$ cat config.mk
export PLATFORM = ihp-sg13g2
export DESIGN_NAME = picomips_alu
export DESIGN_NICKNAME = d
export VERILOG_FILES = /design/src/rtl/picomips_alu.sv
export SDC_FILE = /design/constraint.sdc
export NUM_CORES = 1
export LEC_CHECK = 0
export ABC_AREA = 1
export BUFFER_PORTS_ARGS = -buffer_cell sg13g2_buf_2
export CAP_MARGIN = 25
export CORE_MARGIN = 25
export CORE_UTILIZATION = 40
export DETAILED_ROUTE_END_ITERATION = 16
export HOLD_SLACK_MARGIN = 0.15
export PLACE_DENSITY = 0.65
export SLEW_MARGIN = 20
export SYNTH_ARGS = -nofsm -noshare
export SYNTH_HDL_FRONTEND = slang
export SYNTH_SLANG_ARGS = --single-unit
$ cat constraint.sdc
create_clock -name clk -period 4.9 [get_ports clk]
set_clock_uncertainty 0.1 [all_clocks]
set_input_delay 0.245 -clock clk [delete_from_list [all_inputs] [get_ports clk]]
set_output_delay 0.245 -clock clk [all_outputs]
set_load 0.005 [all_outputs]
$ cat src/rtl/picomips_alu.sv
// picomips_alu
//   Two-operand arithmetic unit for the picoMIPS datapath. It registers its result,
//   so the result is valid one clock after the operands are presented.
//   Functions: PASSB, SUB, ADD, and a fractional MUL, where a is a signed
//   Q1.(n-1) fraction and b is a signed integer.
//
// Ports
//   clk      in   1   system clock, rising edge
//   reset    in   1   asynchronous reset, active high
//   a        in   n   operand A (Q1.(n-1) fraction for MUL, integer otherwise)
//   b        in   n   operand B (two's-complement integer)
//   ALUFunc  in   2   00 PASSB, 01 SUB, 10 ADD, 11 MUL
//   result   out  n   registered result
//   zero     out  1   registered flag, set when the registered result is all-zero
module picomips_alu #(
  parameter int n = 8
) (
  input  logic         clk,
  input  logic         reset,
  input  logic [n-1:0] a,
  input  logic [n-1:0] b,
  input  logic [1:0]   ALUFunc,
  output logic [n-1:0] result,
  output logic         zero
);

  localparam logic [1:0] FN_PASSB = 2'b00;
  localparam logic [1:0] FN_SUB   = 2'b01;
  localparam logic [1:0] FN_ADD   = 2'b10;
  localparam logic [1:0] FN_MUL   = 2'b11;

  logic signed [2*n-1:0] a_ext;
  logic signed [2*n-1:0] b_ext;
  logic        [n-1:0]   mul_res;
  logic        [n-1:0]   result_d;
  logic        [n-1:0]   result_q;
  logic                  zero_q;

  // The operands are sign-extended to 2n bits so that the 2n-bit product is exact.
  // An arithmetic shift by n-1 drops the fraction bits, which rounds toward
  // -infinity. Keeping only the low n bits lets an out-of-range product wrap.
  assign a_ext   = {{n{a[n-1]}}, a};
  assign b_ext   = {{n{b[n-1]}}, b};
  assign mul_res = n'((a_ext * b_ext) >>> (n - 1));

  always_comb begin
    result_d = b;
    case (ALUFunc)
      FN_PASSB: result_d = b;
      FN_SUB:   result_d = a - b;
      FN_ADD:   result_d = a + b;
      FN_MUL:   result_d = mul_res;
      default:  result_d = b;
    endcase
  end

  always_ff @(posedge clk or posedge reset) begin
    if (reset) begin
      result_q <= '0;
      zero_q   <= 1'b1;
    end else begin
      result_q <= result_d;
      zero_q   <= (result_d == '0);
    end
  end

  assign result = result_q;
  assign zero   = zero_q;

endmodule

$ cat ihp-sg13g2_excerpts/config.mk
# Excerpt of ihp-sg13g2/config.mk
# A value set with ?= is a default, which the design's own settings replace.
export DONT_USE_CELLS += \
sg13g2_lgcp_1 \
sg13g2_sighold \
sg13g2_slgcp_1 \
sg13g2_dfrbp_2
export IO_PLACER_V ?= Metal2
export IO_PLACER_H ?= Metal3
export CORE_MARGIN ?= 17.5
export PLACE_DENSITY ?= 0.65
export MIN_ROUTING_LAYER    ?= Metal2
export MAX_ROUTING_LAYER    ?= Metal5
$ cat ihp-sg13g2_excerpts/tech.lef
# Excerpt of ihp-sg13g2/lef/sg13g2_tech.lef
LAYER Metal2
  TYPE ROUTING ;
  DIRECTION VERTICAL ;
  PITCH 0.48 ;
  WIDTH 0.20 ;
END Metal2
LAYER Metal3
  TYPE ROUTING ;
  DIRECTION HORIZONTAL ;
  PITCH 0.42 ;
  WIDTH 0.20 ;
END Metal3
LAYER Metal4
  TYPE ROUTING ;
  DIRECTION VERTICAL ;
  PITCH 0.48 ;
  WIDTH 0.20 ;
END Metal4
LAYER Metal5
  TYPE ROUTING ;
  DIRECTION HORIZONTAL ;
  PITCH 0.42 ;
  WIDTH 0.20 ;
END Metal5
# Excerpt of ihp-sg13g2/lef/sg13g2_stdcell.lef
SITE CoreSite
  CLASS CORE ;
  SIZE 0.48 BY 3.78 ;
END CoreSite
$ cat ihp-sg13g2_excerpts/setRC.tcl
# Excerpt of ihp-sg13g2/setRC.tcl
# Resistance in kohm and capacitance in pF, per um of wire. Final timing uses extracted values instead.
set_layer_rc -layer Metal2 -resistance 2.53519E-03 -capacitance 1.69121E-04
set_layer_rc -layer Metal3 -resistance 1.54329E-03 -capacitance 1.82832E-04
set_layer_rc -layer Metal4 -resistance 6.31424E-04 -capacitance 1.66454E-04
set_layer_rc -layer Metal5 -resistance 6.84051E-04 -capacitance 8.57431E-05
set_wire_rc -signal -resistance 2.07259E-03 -capacitance 1.73072E-04
set_wire_rc -clock -resistance 2.48603E-03 -capacitance 1.44812E-04
$ cat ihp-sg13g2_excerpts/cells.lib
/* Parts of the Liberty data used for synthesis and timing (excerpt, values as in the source). It
   holds, for a selection of cell families, the type with the most total area after synthesis of the
   first run. Some cells of the worst setup path after layout of the first run are included. Delay
   tables are given for some arcs of that path, cut to the rows and columns near its slews and
   loads. Where several tables fit an arc's edges, the slowest sets its delay; tables that set no
   delay on this path are left out. The other tables are samples, cut to their first index points.
   Other cells, attributes and tables are omitted. */
/* ihp-sg13g2/lib/sg13g2_stdcell_typ_1p20V_25C.lib */
library (sg13g2_stdcell_typ_1p20V_25C) {
  delay_model : table_lookup;
  capacitive_load_unit (1,pf);
  leakage_power_unit : "1pW";
  time_unit : "1ns";
  voltage_unit : "1V";
  input_threshold_pct_fall : 50;
  input_threshold_pct_rise : 50;
  nom_temperature : 25;
  nom_voltage : 1.2;
  output_threshold_pct_fall : 50;
  output_threshold_pct_rise : 50;
  slew_lower_threshold_pct_fall : 20;
  slew_lower_threshold_pct_rise : 20;
  slew_upper_threshold_pct_fall : 80;
  slew_upper_threshold_pct_rise : 80;
  operating_conditions (sg13g2_stdcell_typ_1p20V_25C) {
    process : 1;
    temperature : 25;
    voltage : 1.2;
  }
  power_lut_template (POWER_7x7ds1) {
    variable_1 : input_transition_time;
    variable_2 : total_output_net_capacitance;
  }
  lu_table_template (TIMING_DELAY_7x7ds1) {
    variable_1 : input_net_transition;
    variable_2 : total_output_net_capacitance;
  }
  cell (sg13g2_a221oi_1) {
    area : 14.5152;
    pin (Y) {
      direction : "output";
      function : "!((A1*A2)+(B1*B2)+C1)";
      timing () {
        related_pin : "C1";
        timing_sense : negative_unate;
        timing_type : combinational;
        when : "(!A1 * !A2 * B1 * !B2)";
        cell_rise (TIMING_DELAY_7x7ds1) {
          index_1 ("0.0186, 0.0966");
          index_2 ("0.001, 0.0234");
          values ( \
            "0.0608354, 0.227885", \
            "0.0892334, 0.26018" \
          );
        }
      }
    }
    pin (A1) {
      direction : "input";
      capacitance : 0.00296655;
    }
    pin (A2) {
      direction : "input";
      capacitance : 0.00300247;
    }
    pin (B1) {
      direction : "input";
      capacitance : 0.00292453;
    }
    pin (B2) {
      direction : "input";
      capacitance : 0.00302059;
    }
    pin (C1) {
      direction : "input";
      capacitance : 0.0028559;
    }
  }
  cell (sg13g2_buf_2) {
    area : 9.072;
    pin (X) {
      direction : "output";
      function : "A";
      timing () {
        related_pin : "A";
        timing_sense : positive_unate;
        timing_type : combinational;
        cell_rise (TIMING_DELAY_7x7ds1) {
          index_1 ("0.0186, 0.0966");
          index_2 ("0.001, 0.0468");
          values ( \
            "0.0560683, 0.126202", \
            "0.0935084, 0.164723" \
          );
        }
      }
    }
    pin (A) {
      direction : "input";
      capacitance : 0.00261926;
    }
  }
  cell (sg13g2_dfrbpq_1) {
    area : 48.9888;
    cell_leakage_power : 510.516;
    pin (Q) {
      direction : "output";
      function : "IQ";
    }
    pin (CLK) {
      direction : "input";
      capacitance : 0.00276968;
    }
    pin (D) {
      direction : "input";
      capacitance : 0.00141962;
    }
    pin (RESET_B) {
      direction : "input";
      capacitance : 0.00508666;
    }
    ff (IQ,IQN) {
      clear : "RESET_B'";
      clocked_on : "CLK";
      next_state : "D";
    }
  }
  cell (sg13g2_inv_1) {
    area : 5.4432;
    cell_leakage_power : 63.0032;
    pin (Y) {
      direction : "output";
      function : "!(A)";
      timing () {
        related_pin : "A";
        timing_sense : negative_unate;
        timing_type : combinational;
        cell_fall (TIMING_DELAY_7x7ds1) {
          index_1 ("0.0186, 0.0966, 0.174, 0.3294");
          index_2 ("0.001, 0.0234");
          values ( \
            "0.0198838, 0.0721482", \
            "0.0396842, 0.11785", \
            "0.0504068, 0.151895", \
            "0.0639681, 0.20284" \
          );
        }
      }
    }
    pin (A) {
      direction : "input";
      capacitance : 0.00286745;
    }
  }
  cell (sg13g2_nand2_1) {
    area : 7.2576;
    cell_leakage_power : 81.2456;
    pin (Y) {
      direction : "output";
      function : "!(A*B)";
      timing () {
        related_pin : "A";
        timing_sense : negative_unate;
        timing_type : combinational;
        cell_rise (TIMING_DELAY_7x7ds1) {
          index_1 ("0.0186, 0.0966, 0.174, 0.3294");
          index_2 ("0.001, 0.0234, 0.039");
          values ( \
            "0.022718, 0.0868603, 0.130096", \
            "0.0437056, 0.129513, 0.174291", \
            "0.0541793, 0.163308, 0.213434", \
            "0.0673349, 0.215685, 0.278617" \
          );
        }
      }
      internal_power () {
        related_pin : "B";
        rise_power (POWER_7x7ds1) {
          index_1 ("0.0186, 0.0966, 0.174");
          index_2 ("0.001, 0.0234");
          values ( \
            "0.00191815, 0.00206323", \
            "0.00176814, 0.00192937", \
            "0.00188254, 0.00186873" \
          );
        }
      }
    }
    pin (A) {
      direction : "input";
      capacitance : 0.00288593;
    }
    pin (B) {
      direction : "input";
      capacitance : 0.00297812;
    }
  }
  cell (sg13g2_nor2_2) {
    area : 10.8864;
    pin (Y) {
      direction : "output";
      function : "!(A+B)";
      timing () {
        related_pin : "A";
        timing_sense : negative_unate;
        timing_type : combinational;
        cell_rise (TIMING_DELAY_7x7ds1) {
          index_1 ("0.0186, 0.0966, 0.174");
          index_2 ("0.001, 0.0234, 0.039");
          values ( \
            "0.0393946, 0.106203, 0.15156", \
            "0.0627281, 0.136898, 0.183051", \
            "0.0745904, 0.16073, 0.209575" \
          );
        }
      }
    }
    pin (A) {
      direction : "input";
      capacitance : 0.00580332;
    }
    pin (B) {
      direction : "input";
      capacitance : 0.00560432;
    }
  }
  cell (sg13g2_xnor2_1) {
    area : 14.5152;
    cell_leakage_power : 194.767;
    pin (Y) {
      direction : "output";
      function : "!(A^B)";
      internal_power () {
        related_pin : "B";
        rise_power (POWER_7x7ds1) {
          index_1 ("0.0186, 0.0966");
          index_2 ("0.001, 0.0234, 0.039");
          values ( \
            "0.00795466, 0.0079216, 0.00774113", \
            "0.00761747, 0.00777512, 0.00773681" \
          );
        }
      }
    }
    pin (A) {
      direction : "input";
      capacitance : 0.00562179;
    }
    pin (B) {
      direction : "input";
      capacitance : 0.00508831;
    }
  }
}
# Use of the excerpt's cells after synthesis of the first run
# cell n total_area_um2
set synth_cell_usage {}
lappend synth_cell_usage {xnor2_1 77 1117.7}
lappend synth_cell_usage {nand2_1 116 841.9}
lappend synth_cell_usage {dfrbpq_1 9 440.9}
lappend synth_cell_usage {inv_1 77 419.1}
lappend synth_cell_usage {nor2_2 4 43.5}
lappend synth_cell_usage {buf_2 2 18.1}
lappend synth_cell_usage {a221oi_1 1 14.5}
lappend synth_cell_usage {{types not in the excerpt (19)} 284 2964.3}
lappend synth_cell_usage {total 570 5860.1}

# Cell delays on the worst setup path of the routed design of the first run
# With extracted wires. A load is pins plus wire; the timer also models wire resistance, so a delay can differ from the table's value at that load.
dict set report layout_path_start {
  path_type {input to register}
  port_arrival_ns 0.2450
}
# cell pins edge_in_out wire_delay_in_ns input_slew_ns fanout load_cap_pF cell_delay_ns
set layout_path_arcs {}
lappend layout_path_arcs {buf_2 {A -> X} {rise -> rise} 0.0001 0.0001 5 0.0232 0.0809}
lappend layout_path_arcs {buf_1 {A -> X} {rise -> rise} 0.0001 0.0563 7 0.0504 0.2063}
lappend layout_path_arcs {nand2_1 {A -> Y} {rise -> fall} 0.0010 0.2097 2 0.0075 0.1119}
lappend layout_path_arcs {inv_1 {A -> Y} {fall -> rise} 0.0000 0.0835 3 0.0167 0.0950}
lappend layout_path_arcs {nand2_1 {A -> Y} {rise -> fall} 0.0002 0.0849 3 0.0128 0.1076}
lappend layout_path_arcs {nand3_1 {A -> Y} {fall -> rise} 0.0001 0.0914 2 0.0083 0.0743}
lappend layout_path_arcs {nand3_1 {B -> Y} {rise -> fall} 0.0000 0.0679 3 0.0143 0.1532}
lappend layout_path_arcs {nand2_1 {A -> Y} {fall -> rise} 0.0002 0.1400 2 0.0079 0.0798}
lappend layout_path_arcs {nand2_1 {A -> Y} {rise -> fall} 0.0001 0.0619 3 0.0121 0.0944}
lappend layout_path_arcs {nand3_1 {B -> Y} {fall -> rise} 0.0001 0.0837 1 0.0037 0.0619}
lappend layout_path_arcs {nand3_1 {A -> Y} {rise -> fall} 0.0000 0.0537 4 0.0152 0.1452}
lappend layout_path_arcs {nand3_1 {A -> Y} {fall -> rise} 0.0001 0.1467 2 0.0089 0.0913}
lappend layout_path_arcs {{[... 2 more ...]} n/a n/a n/a n/a n/a n/a n/a}
lappend layout_path_arcs {nand3_1 {C -> Y} {rise -> fall} 0.0003 0.1101 3 0.0143 0.1705}
lappend layout_path_arcs {a21o_1 {A2 -> X} {fall -> fall} 0.0001 0.1402 1 0.0029 0.1495}
lappend layout_path_arcs {nor2b_1 {B_N -> Y} {fall -> fall} 0.0000 0.0286 1 0.0058 0.0748}
lappend layout_path_arcs {a221oi_1 {C1 -> Y} {fall -> rise} 0.0001 0.0313 1 0.0061 0.1039}
lappend layout_path_arcs {inv_1 {A -> Y} {rise -> fall} 0.0001 0.1452 2 0.0062 0.0680}
lappend layout_path_arcs {nor2_1 {B -> Y} {fall -> rise} 0.0000 0.0464 1 0.0045 0.0649}
lappend layout_path_arcs {nand2b_1 {B -> Y} {rise -> fall} 0.0000 0.0585 1 0.0036 0.0616}
lappend layout_path_arcs {nor2_1 {B -> Y} {fall -> rise} 0.0000 0.0387 1 0.0030 0.0532}
lappend layout_path_arcs {nor2b_1 {B_N -> Y} {rise -> rise} 0.0000 0.0460 1 0.0044 0.1038}
lappend layout_path_arcs {nand3_1 {B -> Y} {rise -> fall} 0.0000 0.0614 1 0.0063 0.1007}
lappend layout_path_arcs {nor2_2 {A -> Y} {fall -> rise} 0.0000 0.0870 1 0.0037 0.0686}
lappend layout_path_arcs {nand3_1 {A -> Y} {rise -> fall} 0.0000 0.0396 1 0.0017 0.0551}
dict set report layout_capture {
  t_arrival_ns 2.7654
  required_ns 4.8354
  setup_slack_ns 2.0701
}

==> results of run 1 <==
[where the power goes]
part / switching [uW] / internal, uW
clock network: 13.7 / 23.0
logic: 330 / 247
registers: 4.22 / 137
[per-stage QoR]
stage	instances	hold slack (ps)	area, sq um
after detailed placement	598	370.5	5933
after CTS	602	270.5	5982
after global placement	598	372.1	5933
after floorplan	570	300.1	5861
after global routing	602	284.6	5982
final	602	270.2	5982
[cell families (layout without fill, tap and decap cells)]
logic type | Yosys count | in the layout | share of synthesized area [%]
xor gates and xnor gates | 108 | 108 | 26.75
AOI/OAI and AO/OA | 84 | 84 | 14.55
DFF | 9 | 9 | 7.524
and+or+nand+nor | 273 | 273 | 38.11
buffers and inverters | 96 | 128 | 13.07
[sequential cells by signal, summed over array words and instances, names as in the netlist]
name / count
result: 8
zero: 1
[final cells by class]
| class | count | area, sq um | share of cell area, % |
|---|---|---|---|
| clock buffer | 3 | 43.55 | 0.7279 |
| clock inverter | 1 | 5.443 | 0.09099 |
| inverter | 80 | 468.1 | 7.825 |
| multi-input combinational | 465 | 4654 | 77.80 |
| sequential | 9 | 440.9 | 7.370 |
| timing repair buffer | 44 | 370.1 | 6.187 |
[how the worst max path moves through the flow]
stage                     cells after the start  from              to
after detailed placement                     25  b[1]  zero$_DFF_PP1_
final                                        26  a[3]  zero$_DFF_PP1_
after global placement                       25  b[1]  zero$_DFF_PP1_
after global routing                         27  a[4]  zero$_DFF_PP1_
after floorplan                              25  a[7]  zero$_DFF_PP1_
after CTS                                    25  b[0]  zero$_DFF_PP1_
[routing by layer]
layer,GRT usage [%],vias to the layer above
Metal2,13.34,1381
Metal4,0.06211,0
Metal3,7.975,48
Metal5,0,-
Metal1,-,1848
[cell usage in the layout (no fill, tap or decap), drive strengths merged]
| cell type | n |
|---|---|
| xor2 | 31 |
| a21oi | 35 |
| inv | 81 |
| a21o | 12 |
| nor2 | 50 |
| a221oi | 1 |
| nor2b | 16 |
| nand3b | 4 |
| xnor2 | 77 |
| and2 | 8 |
| o21ai | 25 |
| buf | 47 |
| nand3 | 46 |
| a22oi | 11 |
| nor3 | 3 |
| dfrbpq | 9 |
| nand2 | 132 |
| nand2b | 14 |
[synth_stat cells (9+ instances only)]
cell type  number
nand2b_1       14
a22oi_1        11
nand2_1       116
xor2_1         31
inv_1          77
nor2b_1        16
dfrbpq_1        9
a21o_1         12
xnor2_1        77
o21ai_1        25
a21oi_1        31
nor2_1         46
nand3_1        46
nand2_2        16
==> impl_results.md, run 1 <==
- Metal3 WL: 4571 microns
- WP buf/inv: 5
- Clock transition at the registers of the reported paths: 40 ps
- Synth Cell Area: 5861 sq um
- Final Cycle Share: 57.75%
- Setup TNS: 0 ps
- LEAKAGE: 0.5237 uW
- FP Rows: 31
- Drt first pass iters: 4
- Seq/Total Area, Yosys: 7.524%
- Post-Synthesis Cells: 570
- Remaining Overflow, GRT: 0
- Delay-heaviest family, CP: simple AND/OR/NAND/NOR gates
- Most frequent CP cell: nand3_1
- Initial antenna violation count: 0
- YS warnings: 1
- Max Transition Viols Final: 0
- Placer's final routability congestion estimate: 0.4785
- Final Critical Period: 2830 ps
- Post-synth top flop: dfrbpq_1
- Peak per-stage delay on the critical path: 210 ps
- Worst Tran Pin Value: 350.8 ps
- Die Height: 171.0 microns
- Fin util: 42.37%
- Via density: 5.444
- Area Overhead vs Synth: 2.074%
- RSZ-0062 raised after global routing: false
- Data arrival time of the critical path: 2770 ps
- Final count of negative-setup-slack endpoints: 0
- Post-route antenna net violation count: 0
- GRT Overall Usage: 5.192%
- Synth cell types: 26
- Area leader, netlist: xnor2_1
- Yosys reg bits: 9
- Largest net degree at the start of global routing: 9
- Routed Metal4 length: 304 microns
- Post-CTS Hold Buffers: 0
- Max Fclk: 353.4 MHz
- CTS buffer count: 3
- # clock sinks: 9
- Nets: 623
- Synth Net Count: 590
- Post-CTS setup buffers: 0
- Critical Path Start Type: input port
- Initial Util: 41.51%
- Clock Tree Root: buf_4
- Crit path required time: 4840 ps
- Filler Cells Inserted: 956
- Critical Path Fanout Max: 7
- DRT iter0 DRCs: 145
- CTS tree: done
- Die width: 171.0 microns
- HP Class: in2async
- Top Ports: 29
- Hpwl dp: 9779 microns
- Power Dens Cells: 126.4 nW/um^2
- Outcome: complete, no violations
- Wire per inst: 18.40 microns
- Clk buf depth: 2
- DRC Markers: 0
- Antenna Cells: 0
- Num tapcells: 0
- Die area: 29250 sq um
- Routed vias: 3277
- Vias in the first global route: 3266
- Number of max-cap violations: 0
- Dpl ws: 1903 ps
- Metal2 wire length: 6203 microns
- Final wirelength: 11080 microns
- Mean Syn Cell Area: 10.28 sq um
- Crit path kind: in2reg
- Total power: 756.1 uW
- Slew margin rel.: 86.01%
- First-pass GRT wire length: 18540 microns
- Setup crit end kind: flop
- Most area-consuming cells after synthesis: xnor2_1 (19%), nand2_1 (14%), xor2_1 (7.7%), dfrbpq_1 (7.5%), inv_1 (7.2%)
- Post-CTS Resized: 0
- VDD IR max: 0.003850 V
- Synth top area share: 19.07%
- Layout cell share with drive strength beyond 1: 9.635%
- Post-route setup slack: 2070 ps
- Final hold vios: 0
- Number of max-fanout violations in the final report: 0
- Port bufs: 28
- Core footprint: 14120 sq um
- H-tree depth: 1
- Critical Path Slowest Stage Cell: buf_1
- Max Used Layer: Metal4
No activity file was read; power rests on OpenSTA's default activity.
==> run 2: changes to the inputs <==
--- a/config.mk
+++ b/config.mk
@@ -12,7 +12,7 @@
 export CORE_UTILIZATION = 40
 export DETAILED_ROUTE_END_ITERATION = 16
 export HOLD_SLACK_MARGIN = 0.15
-export PLACE_DENSITY = 0.65
+export PLACE_DENSITY = 0.67
 export SLEW_MARGIN = 20
 export SYNTH_ARGS = -nofsm -noshare
 export SYNTH_HDL_FRONTEND = slang
==> constraint.sdc (replaced) <==
create_clock -name clk -period 2.25 [get_ports clk]
set_clock_uncertainty 0.1 [all_clocks]
set_input_delay 0.1125 -clock clk [delete_from_list [all_inputs] [get_ports clk]]
set_output_delay 0.1125 -clock clk [all_outputs]
set_load 0.005 [all_outputs]
==> impl_results.md, run 2 (synthesis results as in run 1) <==
- Critical Path Fanout Max: 4 (-3)
- Die width: 171.0 microns (unchanged)
- Hpwl dp: 11210 microns (+15%)
- Final count of negative-setup-slack endpoints: 6 (+6)
- WHS: 240.3 ps (-29.94 ps)
- DRT iter0 DRCs: 206 (+42%)
- Worst Tran Pin Value: 319.1 ps (-31.68 ps)
- Area Overhead vs Synth: 41.73%
- Final Critical Period: 2575 ps
- Final Cycle Share: 114.5%
- Layout cell share with drive strength beyond 1: 16.12% (+6.5 points)
- Max Fclk: 388.3 MHz
- FP Rows: 31 (unchanged)
- Post-route setup slack: -325.2 ps (-2395 ps)
- Port bufs: 28 (unchanged)
- Max Transition Viols Final: 0 (unchanged)
- Power Dens Cells: 262.0 nW/um^2 (+110%)
- Crit path required time: 2190 ps (-2650 ps)
- Crit path kind: in2reg
- CTS buffer count: 3 (unchanged)
- LEAKAGE: 0.4040 uW (-23%)
- Max reg flops: 8 (unchanged)
- CTS tree: done
- Post-route antenna net violation count: 0 (unchanged)
- Final hold vios: 0 (unchanged)
- Number of max-cap violations: 0 (unchanged)
- Top Ports: 29 (unchanged)
- Largest net degree at the start of global routing: 9 (unchanged)
- Critical Path Start Type: input port
- Setup crit end kind: flop
- Area occupied by multi-input gates: 4868 sq um (+4.6%)
- Antenna Cells: 0 (unchanged)
- GRT Overall Usage: 6.189% (+1.0 points)
- Area occupied by registers: 440.9 sq um (unchanged)
- Num tapcells: 0 (unchanged)
- Die Height: 171.0 microns (unchanged)
- Nets: 871 (+40%)
- Filler Cells Inserted: 860 (-10%)
- Fin util: 58.84% (+16 points)
- DRC Markers: 0 (unchanged)
- HP Class: in2reg
- Clk buf depth: 2 (unchanged)
- Slew margin rel.: 87.27% (+1.3 points)
- Routed vias: 4279 (+31%)
- Number of max-fanout violations in the final report: 0 (unchanged)
- RSZ-0062 raised after global routing: true
- Failing checks: setup timing
- # clock sinks: 9 (unchanged)
- Clock transition at the registers of the reported paths: 40 ps (about the same)
- Placer's final routability congestion estimate: 0.5079 (+6.1%)
- Final wirelength: 13990 microns (+26%)
- Wire per inst: 16.46 microns (-11%)
- Data arrival time of the critical path: 2520 ps (-250 ps)
- Drt first pass iters: 4 (unchanged)
- Via density: 5.034 (-7.5%)
- Vias in the first global route: 4043 (+24%)
- First-pass GRT wire length: 22380 microns (+21%)
- Outcome: complete, but fails checks
- Remaining Overflow, GRT: 0 (unchanged)
- VDD IR max: 0.006258 V (+63%)
- H-tree depth: 1 (unchanged)
- Most frequent cells in the layout: buf_1 (250), xnor2_1 (77), nand2_1 (72)
- Clock Tree Root: buf_4
- Core footprint: 14120 sq um (unchanged)
- Die area: 29250 sq um (unchanged)
- Most common cell after layout, fill and taps aside: buf_1
- Initial Util: 41.51% (unchanged)
- Initial antenna violation count: 0 (unchanged)
[run 2: report_power, final]
group	internal, uW	total, uW	switching (uW)
logic	861	1790	926
clock network	50.1	82.5	32.2
registers	299	306	7.63
total	1210	2180	966
[run 2: layout make-up]
class                           count  area share (%)
Timing Repair Buffer              292           29.66
Multi-Input combinational cell    465           58.61
Inverter                           80           5.832
Sequential cell                     9           5.308
Clock inverter                      1         0.06553
Clock buffer                        3          0.5242
[run 2: layer usage]
| layer | up-vias | track usage [%] | routed length, microns |
|---|---|---|---|
| Metal1 | 2349 | - | - |
| Metal4 | 0 | 0.1242 | 690 |
| Metal2 | 1802 | 16.24 | 7799 |
| Metal5 | - | 0 | 0 |
| Metal3 | 128 | 9.201 | 5497 |
[run 2: per-stage QoR]
stage	power [uW]	area, sq um	worst slack [ps]	TNS (ps)	cells
after floorplan	1360	5902	-39.52	-47.95	570
after global placement	1783	7345	-274.3	-929.4	784
after detailed placement	1838	7345	-403.8	-1661	784
after CTS	2049	7931	-145.6	-518.5	825
after global routing	2386	8306	-510.7	-2748	850
final	2177	8306	-325.2	-1387	850
[run 2: worst paths after layout]
check,depth (start not counted),from,end,slack [ps]
worst max-delay path,28,b[0],zero$_DFF_PP1_,-330
worst min-delay path,5,b[1],result[1]$_DFF_PP0_,240
max in group asynchronous,4,reset,result[0]$_DFF_PP0_,1350
min in group asynchronous,3,reset,zero$_DFF_PP1_,480
[run 2: critical path, cell delays in order]
cell and delay [ps]:
buf_16 50, buf_8 60, nand2_2 50, xnor2_1 120, xnor2_1 140, xor2_1 210
xor2_1 130, buf_2 110, nand2_2 40, nand3_1 150, buf_1 110, nand3_1 50
nand3_1 160, a21oi_2 110, o21ai_1 120, nand2_2 60, nand2_2 60, nand2_2 50
nand2_2 60, nand2_2 40, nand2_2 80, nand2_2 50, buf_1 80, nand3_1 70
nand3_1 60, nand2_2 60, nor2_2 50, nand3_1 70
[run 2: timing repair]
| action | CTS | global route |
|---|---|---|
| setup endpoints to repair | 5 | 8 |
| setup buffers | 36 | 28 |
| pin swaps | 59 | 65 |
| hold buffers | 1 | 0 |
| gates cloned | 0 | 0 |
| gates resized for setup | 45 | 45 |
| hold endpoints to repair | 3 | 0 |
